### src/rtl/vram_fill_engine_pkg.sv
// Shared video constants: op-codes, fill FSM states, screen limits and the
// frame-buffer address packing used by both the fill engine and the scanner.
package vram_fill_engine_pkg;

    localparam int X_W       = 8;
    localparam int Y_W       = 7;
    localparam int ADDR_W    = 15;
    localparam int SCR_X_MAX = 159;
    localparam int SCR_Y_MAX = 119;

    typedef enum logic [1:0] {
        OP_PIXEL = 2'b00,
        OP_RECT  = 2'b01,
        OP_CLEAR = 2'b10,
        OP_NOP   = 2'b11
    } op_e;

    typedef enum logic [1:0] {
        ST_IDLE = 2'b00,
        ST_RUN  = 2'b01,
        ST_DONE = 2'b10
    } state_e;

    // Row-major packing {y, x} plus base; the sum wraps at 2^ADDR_W.
    function automatic logic [ADDR_W-1:0] pack_addr(
        input logic [X_W-1:0]    x,
        input logic [Y_W-1:0]    y,
        input logic [ADDR_W-1:0] offset
    );
        return {y, x} + offset;
    endfunction

endpackage

### src/rtl/vram_fill_engine_if.sv
// Command and video-RAM write bundle between a command source and the fill engine.
interface vram_fill_engine_if;
    import vram_fill_engine_pkg::*;

    logic              cmd_valid;
    logic              cmd_ready;
    logic [1:0]        cmd_op;
    logic [X_W-1:0]    cmd_x0;
    logic [Y_W-1:0]    cmd_y0;
    logic [X_W-1:0]    cmd_x1;
    logic [Y_W-1:0]    cmd_y1;
    logic [7:0]        cmd_color;
    logic              wr_en;
    logic [ADDR_W-1:0] wr_addr;
    logic [7:0]        wr_data;
    logic              busy;
    logic              done;

    modport master (
        output cmd_valid, cmd_op, cmd_x0, cmd_y0, cmd_x1, cmd_y1, cmd_color,
        input  cmd_ready, wr_en, wr_addr, wr_data, busy, done
    );

    modport slave (
        input  cmd_valid, cmd_op, cmd_x0, cmd_y0, cmd_x1, cmd_y1, cmd_color,
        output cmd_ready, wr_en, wr_addr, wr_data, busy, done
    );

endinterface

### src/rtl/vram_raster_counter.sv
// 2-D raster counter: x ascends inside [x_lo, x_hi], y advances on row wrap.
// Exposes the next position so the owner can register it alongside the step.
module vram_raster_counter
    import vram_fill_engine_pkg::*;
(
    input  logic           clk,
    input  logic           rst_n,
    input  logic           load,
    input  logic [X_W-1:0] x_lo,
    input  logic [X_W-1:0] x_hi,
    input  logic [Y_W-1:0] y_lo,
    input  logic [Y_W-1:0] y_hi,
    input  logic           step,
    output logic [X_W-1:0] x_next,
    output logic [Y_W-1:0] y_next,
    output logic           last
);

    logic [X_W-1:0] x_r;
    logic [X_W-1:0] x_lo_r;
    logic [X_W-1:0] x_hi_r;
    logic [Y_W-1:0] y_r;
    logic [Y_W-1:0] y_hi_r;

    // Position and bound registers: load captures a region, step advances one pixel.
    always_ff @(posedge clk) begin
        if (!rst_n) begin
            x_r    <= 8'd0;
            y_r    <= 7'd0;
            x_lo_r <= 8'd0;
            x_hi_r <= 8'd0;
            y_hi_r <= 7'd0;
        end else if (load) begin
            x_r    <= x_lo;
            y_r    <= y_lo;
            x_lo_r <= x_lo;
            x_hi_r <= x_hi;
            y_hi_r <= y_hi;
        end else if (step) begin
            x_r <= x_next;
            y_r <= y_next;
        end else begin
            x_r <= x_r;
            y_r <= y_r;
        end
    end

    // Raster successor of the current position.
    always_comb begin
        x_next = x_r + 8'd1;
        y_next = y_r;
        if (x_r == x_hi_r) begin
            x_next = x_lo_r;
            y_next = y_r + 7'd1;
        end else begin
            x_next = x_r + 8'd1;
            y_next = y_r;
        end
    end

    assign last = (x_r == x_hi_r) && (y_r == y_hi_r);

endmodule

### src/rtl/vram_fill_engine.sv
// Pixel / rectangle / clear-screen fill engine: one video-RAM write per cycle
// in raster order, with a one-cycle done pulse after the last write.
module vram_fill_engine
    import vram_fill_engine_pkg::*;
#(
    parameter logic [ADDR_W-1:0] ADDR_OFFSET = 15'd1000,
    parameter int                X_MAX       = SCR_X_MAX,
    parameter int                Y_MAX       = SCR_Y_MAX
) (
    input logic               clk,
    input logic               rst_n,
    vram_fill_engine_if.slave bus
);

    localparam logic [X_W-1:0] X_MAX_V = X_W'(X_MAX);
    localparam logic [Y_W-1:0] Y_MAX_V = Y_W'(Y_MAX);

    state_e            state_r;
    logic              cmd_ready_r;
    logic              busy_r;
    logic              done_r;
    logic              wr_en_r;
    logic [ADDR_W-1:0] wr_addr_r;
    logic [7:0]        wr_data_r;
    logic [7:0]        color_r;

    logic [X_W-1:0]    x_lo_s;
    logic [X_W-1:0]    x_hi_s;
    logic [Y_W-1:0]    y_lo_s;
    logic [Y_W-1:0]    y_hi_s;
    logic              nop_s;
    logic              empty_s;
    logic              load_s;
    logic              step_s;
    logic [X_W-1:0]    x_next_s;
    logic [Y_W-1:0]    y_next_s;
    logic              last_s;

    // Region decode of the offered command, with rectangle clamping and emptiness.
    always_comb begin
        x_lo_s = bus.cmd_x0;
        x_hi_s = bus.cmd_x0;
        y_lo_s = bus.cmd_y0;
        y_hi_s = bus.cmd_y0;
        nop_s  = 1'b0;
        case (op_e'(bus.cmd_op))
            OP_PIXEL: begin
                x_hi_s = bus.cmd_x0;
                y_hi_s = bus.cmd_y0;
            end
            OP_RECT: begin
                x_hi_s = (bus.cmd_x1 > X_MAX_V) ? X_MAX_V : bus.cmd_x1;
                y_hi_s = (bus.cmd_y1 > Y_MAX_V) ? Y_MAX_V : bus.cmd_y1;
            end
            OP_CLEAR: begin
                x_lo_s = 8'd0;
                x_hi_s = X_MAX_V;
                y_lo_s = 7'd0;
                y_hi_s = Y_MAX_V;
            end
            OP_NOP:  nop_s = 1'b1;
            default: nop_s = 1'b1;
        endcase
        empty_s = nop_s || (x_lo_s > x_hi_s) || (y_lo_s > y_hi_s)
                  || (x_lo_s > X_MAX_V) || (y_lo_s > Y_MAX_V);
    end

    assign load_s = (state_r == ST_IDLE) && bus.cmd_valid && !empty_s;
    assign step_s = (state_r == ST_RUN) && !last_s;

    vram_raster_counter u_raster (
        .clk    (clk),
        .rst_n  (rst_n),
        .load   (load_s),
        .x_lo   (x_lo_s),
        .x_hi   (x_hi_s),
        .y_lo   (y_lo_s),
        .y_hi   (y_hi_s),
        .step   (step_s),
        .x_next (x_next_s),
        .y_next (y_next_s),
        .last   (last_s)
    );

    // Control FSM; the first pixel is written straight from the decoded
    // start corner so it lands the cycle after acceptance.
    always_ff @(posedge clk) begin
        if (!rst_n) begin
            state_r     <= ST_IDLE;
            cmd_ready_r <= 1'b1;
            busy_r      <= 1'b0;
            done_r      <= 1'b0;
            wr_en_r     <= 1'b0;
            wr_addr_r   <= 15'd0;
            wr_data_r   <= 8'd0;
            color_r     <= 8'd0;
        end else begin
            case (state_r)
                ST_IDLE: begin
                    if (bus.cmd_valid) begin
                        cmd_ready_r <= 1'b0;
                        busy_r      <= 1'b1;
                        color_r     <= bus.cmd_color;
                        if (empty_s) begin
                            state_r <= ST_DONE;
                            done_r  <= 1'b1;
                        end else begin
                            state_r   <= ST_RUN;
                            wr_en_r   <= 1'b1;
                            wr_addr_r <= pack_addr(x_lo_s, y_lo_s, ADDR_OFFSET);
                            wr_data_r <= bus.cmd_color;
                        end
                    end else begin
                        state_r <= ST_IDLE;
                    end
                end
                ST_RUN: begin
                    if (last_s) begin
                        state_r <= ST_DONE;
                        wr_en_r <= 1'b0;
                        done_r  <= 1'b1;
                    end else begin
                        wr_en_r   <= 1'b1;
                        wr_addr_r <= pack_addr(x_next_s, y_next_s, ADDR_OFFSET);
                        wr_data_r <= color_r;
                    end
                end
                ST_DONE: begin
                    state_r     <= ST_IDLE;
                    done_r      <= 1'b0;
                    busy_r      <= 1'b0;
                    cmd_ready_r <= 1'b1;
                end
                default: begin
                    state_r     <= ST_IDLE;
                    cmd_ready_r <= 1'b1;
                    busy_r      <= 1'b0;
                    done_r      <= 1'b0;
                    wr_en_r     <= 1'b0;
                end
            endcase
        end
    end

    assign bus.cmd_ready = cmd_ready_r;
    assign bus.busy      = busy_r;
    assign bus.done      = done_r;
    assign bus.wr_en     = wr_en_r;
    assign bus.wr_addr   = wr_addr_r;
    assign bus.wr_data   = wr_data_r;

endmodule

### src/flat_wrapper.sv
// flat-port wrapper written by rule: the top's interface ports become plain ports
module vram_fill_engine_flat import vram_fill_engine_pkg::*;
#(
    parameter logic [ADDR_W-1:0] ADDR_OFFSET = 15'd1000,
    parameter int                X_MAX       = SCR_X_MAX,
    parameter int                Y_MAX       = SCR_Y_MAX
)
  (clk, rst_n, bus_cmd_valid, bus_cmd_op, bus_cmd_x0, bus_cmd_y0, bus_cmd_x1, bus_cmd_y1, bus_cmd_color, bus_cmd_ready, bus_wr_en, bus_wr_addr, bus_wr_data, bus_busy, bus_done);
  vram_fill_engine_if bus_i ();
  input logic clk;
  input logic rst_n;
  input wire logic [$bits(bus_i.cmd_valid)-1:0] bus_cmd_valid;
  input wire logic [$bits(bus_i.cmd_op)-1:0] bus_cmd_op;
  input wire logic [$bits(bus_i.cmd_x0)-1:0] bus_cmd_x0;
  input wire logic [$bits(bus_i.cmd_y0)-1:0] bus_cmd_y0;
  input wire logic [$bits(bus_i.cmd_x1)-1:0] bus_cmd_x1;
  input wire logic [$bits(bus_i.cmd_y1)-1:0] bus_cmd_y1;
  input wire logic [$bits(bus_i.cmd_color)-1:0] bus_cmd_color;
  output wire logic [$bits(bus_i.cmd_ready)-1:0] bus_cmd_ready;
  output wire logic [$bits(bus_i.wr_en)-1:0] bus_wr_en;
  output wire logic [$bits(bus_i.wr_addr)-1:0] bus_wr_addr;
  output wire logic [$bits(bus_i.wr_data)-1:0] bus_wr_data;
  output wire logic [$bits(bus_i.busy)-1:0] bus_busy;
  output wire logic [$bits(bus_i.done)-1:0] bus_done;
  assign bus_i.cmd_valid = bus_cmd_valid;
  assign bus_i.cmd_op = bus_cmd_op;
  assign bus_i.cmd_x0 = bus_cmd_x0;
  assign bus_i.cmd_y0 = bus_cmd_y0;
  assign bus_i.cmd_x1 = bus_cmd_x1;
  assign bus_i.cmd_y1 = bus_cmd_y1;
  assign bus_i.cmd_color = bus_cmd_color;
  assign bus_cmd_ready = bus_i.cmd_ready;
  assign bus_wr_en = bus_i.wr_en;
  assign bus_wr_addr = bus_i.wr_addr;
  assign bus_wr_data = bus_i.wr_data;
  assign bus_busy = bus_i.busy;
  assign bus_done = bus_i.done;
  vram_fill_engine #(.ADDR_OFFSET(ADDR_OFFSET), .X_MAX(X_MAX), .Y_MAX(Y_MAX)) u_core (.clk(clk), .rst_n(rst_n), .bus(bus_i));
endmodule
### config.mk
export PLATFORM = ihp-sg13g2
export DESIGN_NAME = vram_fill_engine_flat
export DESIGN_NICKNAME = d
export VERILOG_FILES = /design/src/rtl/vram_fill_engine_pkg.sv /design/src/rtl/vram_fill_engine_if.sv /design/src/rtl/vram_raster_counter.sv /design/src/rtl/vram_fill_engine.sv /design/src/flat_wrapper.sv
export SDC_FILE = /design/constraint.sdc
export NUM_CORES = 1
export LEC_CHECK = 0
export BUFFER_PORTS_ARGS = -buffer_cell sg13g2_buf_2
export CAP_MARGIN = 25
export CORE_MARGIN = 20
export CORE_UTILIZATION = 50
export CTS_CLUSTER_DIAMETER = 200
export DETAILED_ROUTE_END_ITERATION = 10
export GPL_ROUTABILITY_DRIVEN = 0
export MAX_ROUTING_LAYER = Metal4
export PLACE_DENSITY_LB_ADDON = 0.12
export SETUP_SLACK_MARGIN = 0.1
export SKIP_LAST_GASP = 1
export SYNTH_ARGS = -nofsm -noshare
export SYNTH_HDL_FRONTEND = slang
export SYNTH_HIERARCHICAL = 1
export SYNTH_SLANG_ARGS = --single-unit
### constraint.sdc
create_clock -name clk -period 2 [get_ports clk]
set_input_delay 0.2 -clock clk [delete_from_list [all_inputs] [get_ports clk]]
set_output_delay 0.2 -clock clk [all_outputs]
set_load 0.03 [all_outputs]
Word level (Yosys, flattened, before mapping). Index checks and enable logic that the tools add are counted.

Bits in registers: 75. Input bits: 43. Output and inout port bits: 27.

Add/sub/neg operators: 4. Order comparisons: 6. Equality and inequality tests: 12. Mux-type cells: 37. Bitwise operators: 2. Reductions and logical operators: 18.

Operators by type and width (number): $mux 8 (8); $mux 15 (3); $mux 7 (5); $pmux 8 s2 (2); $add 15x10->15 const B (2); $pmux 15 s2 (1); $gt 8x8->1 const B (2); $gt 7x7->1 const B (2); $pmux 7 s2 (1); $mux 1 (9); $add 8x1->8 const B (1); $eq 8x8->1 (1); $gt 8x8->1 (1); $add 7x1->7 const B (1); $eq 7x7->1 (1); $gt 7x7->1 (1); $eq 2x2->1 const B (3); $mux 2 (3); $ne 2x2->1 const B (3); $pmux 1 s2 (3); $reduce_and 3->1 (2); $eq 2x1->1 const B (2); $logic_and 1x1->1 (4); $logic_or 1x1->1 (4); 9 further kinds (14).

Logic depth before layout (Yosys ltp). Gate-level depths: netlist of the first run.

Depth in word-level cells: 11. Depth in mapped cells: 15. Depth with buffers taken out: 12.

Modules after synthesis. The synthesis of the first run kept the hierarchy.

Modules (own cells, without submodules): vram_fill_engine (instances 1, cells each 421, area an instance 5536.9 um^2); vram_raster_counter (instances 1, cells each 274, area an instance 4120.2 um^2).

Least setup slack after synthesis of the first run. Ideal clock, no wire load.

Path kind: register -> register. From: reg u_core.u_raster.x_r[1]. To: reg u_core.wr_addr_r[14], in the netlist u_core/bus.wr_addr[14]. Setup time: 126 ps. Data arrival time: 1823 ps. Data required time: 1874 ps. Slack: 51 ps. Cell stages (with the launch flop): 14. Buffers on the path: 1. Period minus slack after synthesis: 1949 ps. Cells stage by stage: dfrbpq_1 xor2_1 nor4_2 and2_1 buf_2 nand2_1 xnor2_1 or4_1 a221oi_1 a221oi_1 nand3_1 mux2_1 o21ai_1 a21oi_1.

Word-level cells in the longest chain between the ends: 5.

Ends and longest elaborated chain: start: declaration (line vram_raster_counter.sv:19) `logic [X_W-1:0] x_r;`; start signal: assignment (line vram_raster_counter.sv:34) `x_r <= x_lo;`; start signal: assignment (line vram_raster_counter.sv:40) `x_r <= x_next;`; start signal: assignment (line vram_raster_counter.sv:43) `x_r <= x_r;`; $eq 8x8->1 (line vram_raster_counter.sv:52) `if (x_r == x_hi_r) begin`; $mux 7 (line vram_raster_counter.sv:52); net u_core.y_next_s[1] (line vram_fill_engine.sv:36) `logic [Y_W-1:0] y_next_s;`; $add 15x10->15 (line vram_fill_engine_pkg.sv:30) `return {y, x} + offset;`; $mux 15 (line vram_fill_engine.sv:118) `if (last_s) begin`; $pmux 15 s2 (line vram_fill_engine.sv:98) `case (state_r)`; end signal: assignment (line vram_fill_engine.sv:110) `wr_addr_r <= pack_addr(x_lo_s, y_lo_s, ADDR_OFFSET);`; end signal: assignment (line vram_fill_engine.sv:124) `wr_addr_r <= pack_addr(x_next_s, y_next_s, ADDR_OFFSET);`; end: declaration (line vram_fill_engine.sv:23) `logic [ADDR_W-1:0] wr_addr_r;`.

The timed path passes the listed nets, and every way through them passes these cells. The select of a mux whose other input is x is not followed. A chain may end at the register's enable or synchronous reset.

Worst setup path after layout of the first run.
From: reg u_core.u_raster.x_hi_r[1]. To: reg u_core.wr_addr_r[13], in the netlist u_core/bus.wr_addr[13].

Word-level cells in the longest chain between the ends: 5.

Ends and longest elaborated chain: start: declaration (line vram_raster_counter.sv:21) `logic [X_W-1:0] x_hi_r;`; start signal: assignment (line vram_raster_counter.sv:37) `x_hi_r <= x_hi;`; $eq 8x8->1 (line vram_raster_counter.sv:52); $mux 8 (line vram_raster_counter.sv:52); net u_core.x_next_s[4] (line vram_fill_engine.sv:35) `logic [X_W-1:0] x_next_s;`; $add 15x10->15 (line vram_fill_engine_pkg.sv:30); $mux 15 (line vram_fill_engine.sv:118); $pmux 15 s2 (line vram_fill_engine.sv:98).

The timed path passes the listed nets, and every way through them passes these cells. The select of a mux whose other input is x is not followed.

==> results.json, run 1 <==
{
  "antenna_found_initial": 0,
  "fanout_violations": 1,
  "dr_wl_metal3_mm": 9.47,
  "num-fill-cells": 1001,
  "report.final.hold_viol_count": 0,
  "min_path_type": "in -> reg",
  "worst_slew_pin_slew_ns": 0.269,
  "min_delay_path_depth": 3,
  "num_vias": 5526,
  "synth_area_mm2": 0.00966,
  "r2r_setup_slack_ns": -0.01,
  "holdPathEnd": "u_core/color_r[4]$_SDFFE_PN0P_",
  "fmax_mhz": 497,
  "ys_ff_latch": 75,
  "drt-metal2-wl_mm": 11.3,
  "status": "finished with violations",
  "slew_headroom": 0.893,
  "end_kind": "register",
  "worst-path-max-fanout": 3,
  "drv_cap": 0,
  "fin_crit_sh": 1.01,
  "synth.most_common_cell": "nand2_1",
  "floorplan.initialDensity": 0.512,
  "yosysUniqueCellTypes": 37,
  "syn_inst": 695,
  "yosys-top-cells-area": "dfrbpq_1 38%, nand2_1 7.2%, a21oi_1 5.4%, o21ai_1 5.4%, mux2_1 3.9%",
  "cellPowerDensity_mw_per_mm2": 418,
  "via_per_inst": 5.92,
  "io_buffers": 69,
  "wl_metal4_mm": 1.61,
  "final.setup_skew_ns": 0.0291,
  "period_needed_ns": 2.01,
  "ant_nets": 0,
  "min_from": "bus_cmd_color[4]",
  "slowest_stage": "a221oi_1",
  "reg2reg_from": "u_core/u_raster/x_hi_r[1]$_SDFFE_PN0P_",
  "tap_cells": 0,
  "wl_mm": 22.4,
  "cp_cell_sequence": "xor2_1 > nor4_2 > nand2_2 > buf_2 > mux2_1 > inv_2 > nand3_1 > and4_1 > a221oi_1 > buf_1 > nand2_2 > xor2_1 > and2_1 > nor3_2",
  "r2r-end": "u_core/bus.wr_addr[13]$_SDFFE_PN0P_",
  "drtIter0Drc": 369,
  "synth_warnings": 5,
  "worst-endpoint-arrival_ns": 2.18,
  "layout_setup_ws_ns": -0.0102,
  "detail_route.first_pass.iterations": 4,
  "drv_slew": 0,
  "detail_route.wl_per_cell_um": 24.0,
  "cts_made_buffers": 17,
  "cp_slowest_stage_delay_ns": 0.22,
  "violations": "fanout limit, setup timing",
  "clk_latency_ns": 0.31,
  "rsz0062_at_grt": "true",
  "yosysTopAreaCell": "dfrbpq_1",
  "grt_pass1_wl_mm": 35.2,
  "ios": 70,
  "overflow": 0,
  "yosysTopAreaCellShare": 0.380,
  "die_h_um": 179,
  "synthTopCellsByCount": "96 x nand2_1, 75 x dfrbpq_1, 57 x a21oi_1, 57 x o21ai_1, 55 x inv_1",
  "p_comb_frac": 0.216,
  "critical_path_class": "reg -> reg",
  "antenna_cells": 0,
  "setup_viol": 3,
  "ys.flop_type": "dfrbpq_1",
  "crit_required_ns": 2.17,
  "power_switching_mw": 1.19,
  "finalSetupTns_ns": -0.0249,
  "multi_input_area_mm2": 0.00519,
  "clkTransAtPathRegs_ns": 0.03,
  "cts_buffer_depth": 2,
  "ff2ff_path_depth": 14,
  "start_kind": "register",
  "syn2layout_area_growth_pct": 26.7,
  "cts_hold_buf": 0,
  "p_leak_nw": 483,
  "grt_max_degree": 17,
  "regArea_mm2": 0.00369,
  "first_global_vias": 5506,
  "drive_gt1_frac": 0.166,
  "cts_root_buf": "buf_8",
  "clock_sinks": 75,
  "dieWidth_um": 179,
  "p_int_mw": 3.92,
  "grt_usage": 0.133,
  "seq_power_share": 0.447,
  "p_clk_frac": 0.336,
  "hpwl_mm": 17.7,
  "final_cells": 934,
  "dp_cells": 886,
  "fin_nets": 974,
  "vdd_drop_max_uv": 10600,
  "core_area_mm2": 0.0189,
  "fp.dieArea_mm2": 0.0320,
  "p_sw_frac": 0.233,
  "cts_tree": "done",
  "rows": 36,
  "syn_area_per_cell_um2": 13.9,
  "drc_errors": 0,
  "seq_area_frac_synth": 0.380,
  "pre_cts_slack_ns": -0.0886,
  "htreeDepth": 4
}
how the worst max path moves through the flow:
stage                     cells after the start  slack, ns                                   start                             endpoint
after floorplan                              13       0.07     u_core/u_raster/x_r[0]$_SDFFE_PN0P_  u_core/bus.wr_addr[14]$_SDFFE_PN0P_
after global placement                       15      -0.01     u_core/u_raster/x_r[5]$_SDFFE_PN0P_   u_core/bus.wr_addr[8]$_SDFFE_PN0P_
after detailed placement                     15      -0.09  u_core/u_raster/x_hi_r[6]$_SDFFE_PN0P_   u_core/bus.wr_addr[8]$_SDFFE_PN0P_
after CTS                                    13      0.003     u_core/u_raster/x_r[6]$_SDFFE_PN0P_  u_core/bus.wr_addr[14]$_SDFFE_PN0P_
after global routing                         13      -0.19  u_core/u_raster/x_hi_r[5]$_SDFFE_PN0P_  u_core/bus.wr_addr[14]$_SDFFE_PN0P_
final                                        14      -0.01  u_core/u_raster/x_hi_r[1]$_SDFFE_PN0P_  u_core/bus.wr_addr[13]$_SDFFE_PN0P_
placed cells by master (no fill, tap or decap), types with 8 or more instances in the layout:
cell and count:
buf_1 97, inv_1 54, buf_8 10, a221oi_1 8, o21ai_1 57, a22oi_1 25, and2_1 15, nor2b_1 23
tiehi 75, dfrbpq_2 9, nand2b_1 27, nor2_1 44, dfrbpq_1 66, xnor2_1 24, mux2_1 21, nor3_1 11
nor3_2 9, buf_16 16, xor2_1 16, a21oi_1 55, nand2_1 93, nand4_1 15, buf_2 84, nand3_1 26
what timing repair did:
item / CTS / global route
resized for setup: 22 / 16
setup buffers: 17 / 9
pin swaps: 19 / 23
setup endpoints to repair: 8 / 42
power groups by stage:
| stage | clock network [mW] | logic (mW) | registers, mW |
|---|---|---|---|
| 3_5_place_dp | 0 | 0.995 | 2.30 |
| 6_report | 1.72 | 1.11 | 2.29 |
| 3_3_place_gp | 0 | 0.982 | 2.30 |
| 5_1_grt | 1.82 | 1.19 | 2.30 |
| 2_1_floorplan | 0 | 0.644 | 2.35 |
| 4_1_cts | 1.75 | 1.07 | 2.29 |
through the flow:
stage | utilization | hold slack (ns) | cell area, um^2 | total power, mW
floorplan | - | 0.283 | 10200 | 3.00
global placement | 0.589 | 0.283 | 11100 | 3.28
detailed placement | 0.589 | 0.290 | 11100 | 3.30
CTS | 0.641 | 0.0597 | 12100 | 5.10
global route | 0.648 | 0.0293 | 12200 | 5.31
finish | 0.648 | 0.0773 | 12200 | 5.11
per-layer routing:
metal / up-vias / part of all wire / track usage
Metal5: - / 0 / -
Metal4: 0 / 0.072 / 0.00257
Metal2: 2470 / 0.51 / 0.248
Metal3: 260 / 0.42 / 0.145
Metal1: 2796 / - / -
final cells by class:
type,instances,area share
multi-input cells,514,0.424
flip-flops and latches,75,0.302
repair buffers,193,0.141
clock buffers,17,0.0612
tie cells,75,0.0445
inverters,55,0.0254
clock inverters,5,0.00222
flip-flops by register name, indices dropped and copies added (netlist names):
| signal | flops |
|---|---|
| u_core/bus.wr_addr | 15 |
| u_core/bus.wr_data | 8 |
| u_core/color_r | 8 |
| u_core/u_raster/x_hi_r | 8 |
| u_core/u_raster/x_lo_r | 8 |
| u_core/u_raster/x_r | 8 |
| u_core/u_raster/y_hi_r | 7 |
| u_core/u_raster/y_r | 7 |
| u_core/state_r | 2 |
| u_core/bus.busy | 1 |
| u_core/bus.cmd_ready | 1 |
| u_core/bus.done | 1 |
| u_core/bus.wr_en | 1 |
cell families (layout without fill, tap and decap cells):
group | count (synthesis) | in the layout | share of synthesized area
compound gates | 151 | 151 | 0.152
xor+xnor | 40 | 40 | 0.0601
buf+inv | 104 | 270 | 0.0859
flops | 75 | 75 | 0.380
mux | 25 | 25 | 0.0477
other cells | 2 | 75 | 0.00150
simple gates | 298 | 298 | 0.272
critical path: cells and delay by family (launching register included):
| kind | cells | cell delay (ns) |
|---|---|---|
| compound gates | 1 | 0.22 |
| xor+xnor | 2 | 0.22 |
| buf+inv | 3 | 0.30 |
| flops | 1 | 0.19 |
| mux | 1 | 0.14 |
| simple gates | 7 | 0.79 |
No activity file was read; power rests on OpenSTA's default activity.
==> run 2, diff against run 1 <==
- CORE_MARGIN: 20 -> not set
- CTS_BUF_LIST: not set -> sg13g2_buf_4 sg13g2_buf_8
==> results.json, run 2 (synthesis gave the netlist of run 1 again) <==
{
  "period_needed_ns": 2.06,
  "end_kind": "register",
  "setup_viol": 3,
  "p_leak_nw": 492,
  "cts_buffer_depth": 2,
  "core_area_mm2": 0.0189,
  "grt_pass1_wl_mm": 34.6,
  "report.final.hold_viol_count": 0,
  "fanout_violations": 1,
  "antenna_cells": 0,
  "min_from": "bus_cmd_color[0]",
  "detail_route.wl_per_cell_um": 23.5,
  "cts_root_buf": "buf_8",
  "final_common_cell": "buf_1",
  "floorplan.initialDensity": 0.512,
  "crit_required_ns": 2.10,
  "drv_cap": 0,
  "critical_path_class": "reg -> reg",
  "worst_slew_pin_slew_ns": 0.261,
  "overflow": 0,
  "grt_usage": 0.137,
  "die_h_um": 174,
  "worstSetupStartpoint": "u_core/u_raster/x_hi_r[1]$_SDFFE_PN0P_",
  "fin_nets": 976,
  "drive_gt1_frac": 0.161,
  "worst-endpoint-arrival_ns": 2.16,
  "power_mw": 4.45,
  "htreeDepth": 4,
  "drv_slew": 0,
  "start_kind": "register",
  "drtIter0Drc": 366,
  "rows": 36,
  "detail_route.first_pass.iterations": 5,
  "via_per_inst": 5.85,
  "reg2reg_from": "u_core/u_raster/x_hi_r[1]$_SDFFE_PN0P_",
  "min_path_type": "in -> reg",
  "io_buffers": 69,
  "largest_register_ffs": 15,
  "clock_sinks": 75,
  "grt_max_degree": 17,
  "final.setup_skew_ns": 0.00769,
  "violations": "fanout limit, setup timing",
  "worst-path-max-fanout": 6,
  "ant_nets": 0,
  "fin_crit_sh": 1.03,
  "cts_hold_buf": 0,
  "ios": 70,
  "syn2layout_area_growth_pct": 22.9,
  "num_vias": 5480,
  "hpwl_mm": 17.6,
  "cellPowerDensity_mw_per_mm2": 374,
  "rsz0062_at_grt": "true",
  "final_cell_mix": "99 x buf_1, 94 x nand2_1, 87 x buf_2, 75 x tiehi, 70 x dfrbpq_1",
  "cts_made_buffers": 17,
  "dieWidth_um": 174,
  "drc_errors": 0,
  "clk_latency_ns": 0.23,
  "clkTransAtPathRegs_ns": 0.03,
  "first_global_vias": 5397,
  "tap_cells": 0,
  "wl_mm": 22.0,
  "status": "finished with violations",
  "fp.dieArea_mm2": 0.0303,
  "layout_setup_ws_ns": -0.0603,
  "vdd_drop_max_uv": 6890,
  "num-fill-cells": 1044,
  "antenna_found_initial": 0,
  "fmax_mhz": 485,
  "whs_ns": 0.155,
  "cts_tree": "done",
  "slew_headroom": 0.896
}
-- run 2: area by class of cell --
class	instances	area, um^2	share of cell area
repair buffers	195	1710	0.144
clock buffers	17	401	0.0338
inverters	55	308	0.0260
flip-flops and latches	75	3680	0.310
multi-input cells	514	5200	0.438
tie cells	75	544	0.0459
clock inverters	5	27.2	0.00229
-- run 2: stage by stage --
stage                     instance area (um^2)  instances  setup TNS, ns  utilization  setup slack [ns]
final                                    11900        936         -0.103        0.629           -0.0603
after detailed placement                 11100        883         -0.124        0.587           -0.0477
after CTS                                11700        921              0        0.620            0.0105
after global placement                   11100        883              0        0.587            0.0245
after global routing                     11900        936         -0.820        0.629            -0.191
after floorplan                          10200        768              0            -            0.0702
-- run 2: what timing repair did --
item                                    in CTS  in global routing
resized for setup                           19                 15
setup buffers                               16                 15
pin swaps                                   20                 25
endpoints found under the setup margin      34                 42
-- run 2: report_power, final --
group	switching, mW	total (mW)	internal, mW
sequential	0.0645	2.28	2.22
combinational	0.618	1.13	0.509
clock	0.409	1.03	0.625
-- run 2: path summary, 6_finish.rpt --
| check | end | slack [ns] | depth (start not counted) |
|---|---|---|---|
| setup / recovery | u_core/bus.wr_addr[11]$_SDFFE_PN0P_ | -0.06 | 15 |
| hold / removal | u_core/color_r[0]$_SDFFE_PN0P_ | 0.16 | 3 |
| setup reg to reg | u_core/bus.wr_addr[11]$_SDFFE_PN0P_ | -0.06 | 15 |
| hold reg to reg | u_core/bus.busy$_SDFFE_PN0P_ | 0.29 | 2 |
-- run 2: layer usage --
layer / vias to the layer above / wire length (um) / GRT usage / part of all wire
Metal1: 2802 / - / - / -
Metal2: 2445 / 11400 / 0.258 / 0.52
Metal3: 233 / 9290 / 0.147 / 0.42
Metal4: 0 / 1310 / 0.00388 / 0.059
Metal5: - / 0 / - / 0
-- run 2: critical path, stage by stage, from the launching register on --
cell and delay, ns:
dfrbpq_2 0.19, xor2_1 0.11, nor4_2 0.21, nand2_2 0.10, buf_8 0.10, mux2_2 0.15
inv_2 0.03, or4_1 0.21, a221oi_1 0.19, buf_1 0.12, buf_1 0.07, and2_1 0.10
a21oi_1 0.05, xnor2_1 0.12, nand3_1 0.11, o21ai_1 0.05
==> run 3, diff against run 2 <==
- CTS_BUF_LIST: sg13g2_buf_4 sg13g2_buf_8 -> not set
==> results.json, run 3 (synthesis gave the netlist of run 1 again) <==
{
  "setup_viol": 0,
  "cts_tree": "done",
  "via_per_inst": 5.85,
  "critical_path_class": "reg -> reg",
  "core_area_mm2": 0.0189,
  "slew_headroom": 0.879,
  "violations": "fanout limit",
  "clk_latency_ns": 0.30,
  "final.setup_skew_ns": 0.00875,
  "rows": 36,
  "end_kind": "register",
  "detail_route.wl_per_cell_um": 23.7,
  "cts_buffer_depth": 2,
  "p_leak_nw": 486,
  "largest_register_ffs": 15,
  "vdd_drop_max_uv": 7240,
  "antenna_found_initial": 0,
  "start_kind": "register",
  "drv_slew": 0,
  "grt_pass1_wl_mm": 34.9,
  "whs_ns": 0.0848,
  "r2r_setup_slack_ns": 0.007,
  "cts_root_buf": "buf_8",
  "power_mw": 5.13,
  "ios": 70,
  "grt_max_degree": 17,
  "floorplan.initialDensity": 0.512,
  "clock_sinks": 75,
  "period_needed_ns": 1.99,
  "drtIter0Drc": 390,
  "cellPowerDensity_mw_per_mm2": 420,
  "min_path_type": "in -> reg",
  "grt_usage": 0.139,
  "drive_gt1_frac": 0.165,
  "detail_route.first_pass.iterations": 5,
  "final_cell_mix": "97 x buf_1, 94 x nand2_1, 84 x buf_2, 75 x tiehi, 65 x dfrbpq_1",
  "fin_nets": 972,
  "worst-endpoint-arrival_ns": 2.16,
  "report.final.hold_viol_count": 0,
  "final_core_util": 0.647,
  "dp_cells": 883,
  "fin_crit_sh": 0.997,
  "cts_made_buffers": 17,
  "ant_nets": 0,
  "drc_errors": 0,
  "crit_required_ns": 2.16,
  "antenna_cells": 0,
  "hpwl_mm": 17.6,
  "fp.dieArea_mm2": 0.0303,
  "overflow": 0,
  "cts_hold_buf": 0,
  "drv_cap": 0,
  "status": "finished with violations",
  "fanout_violations": 1,
  "first_global_vias": 5400,
  "wl_mm": 22.1,
  "tap_cells": 0,
  "final_common_cell": "buf_1",
  "worst-path-max-fanout": 4,
  "clkTransAtPathRegs_ns": 0.03,
  "rsz0062_at_grt": "true",
  "htreeDepth": 4,
  "final_cells": 932,
  "syn2layout_area_growth_pct": 26.5,
  "fmax_mhz": 502,
  "dieWidth_um": 174,
  "worst_slew_pin_slew_ns": 0.303,
  "io_buffers": 69,
  "num_vias": 5448,
  "die_h_um": 174
}
[run 3: cell types whose count changed in the layout (fill, tap and decap cells not counted)]
cell / before / now
a21oi_1: 56 / 55
a21oi_2: 1 / 2
buf_1: 99 / 97
buf_16: 0 / 16
buf_2: 87 / 84
buf_8: 25 / 10
dfrbpq_1: 70 / 65
dfrbpq_2: 5 / 10
nor2_1: 42 / 43
nor2_2: 4 / 3
[run 3: what timing repair did]
action,in CTS,in global routing
setup buffers,17,10
endpoints found under the hold margin,0,0
endpoints found under the setup margin,35,38
gates resized for setup,23,14
pin swaps,21,20
[run 3: worst max-delay path, stage by stage (launching register included)]
cell and delay, ns:
dfrbpq_2 0.19, xor2_1 0.11, nor4_2 0.21, and2_2 0.19
buf_2 0.10, xnor2_1 0.08, or4_1 0.21, a221oi_1 0.18
a221oi_1 0.16, nand3_1 0.09, mux2_1 0.17, o21ai_1 0.10
a21oi_1 0.07
[run 3: layer usage]
layer	vias up	routed length [um]	GRT usage
Metal1	2791	-	-
Metal2	2458	11500	0.262
Metal3	199	9340	0.147
Metal4	0	1250	0.00388
Metal5	-	0	-
[run 3: power breakdown]
part           total (mW)  switching, mW  internal [mW]
sequential           2.29         0.0645           2.22
combinational        1.12          0.615          0.503
clock                1.72          0.518           1.20
total                5.13           1.20           3.93
[run 3: layout make-up]
class	count	area, um^2
fillers	993	6660
inverters	55	308
clock buffers	17	749
tie cells	75	544
flip-flops and latches	75	3690
clock inverters	5	27.2
repair buffers	191	1690
multi-input cells	514	5200
[run 3: per-stage QoR]
stage	instance area, um^2	worst slack [ns]	TNS [ns]
after floorplan	10200	0.0702	0
after global placement	11100	0.0245	0
after detailed placement	11100	-0.0477	-0.124
after CTS	12100	0.0411	0
after global routing	12200	-0.188	-0.739
final	12200	0.00679	0
[run 3: path summary, 6_finish.rpt]
path                                       startpoint  depth (start not counted)                             endpoint
setup / recovery  u_core/u_raster/x_r[1]$_SDFFE_PN0P_                         12  u_core/bus.wr_addr[14]$_SDFFE_PN0P_
hold / removal                       bus_cmd_color[7]                          3       u_core/color_r[7]$_SDFFE_PN0P_
setup reg to reg  u_core/u_raster/x_r[1]$_SDFFE_PN0P_                         12  u_core/bus.wr_addr[14]$_SDFFE_PN0P_
hold reg to reg          u_core/bus.busy$_SDFFE_PN0P_                          2         u_core/bus.busy$_SDFFE_PN0P_
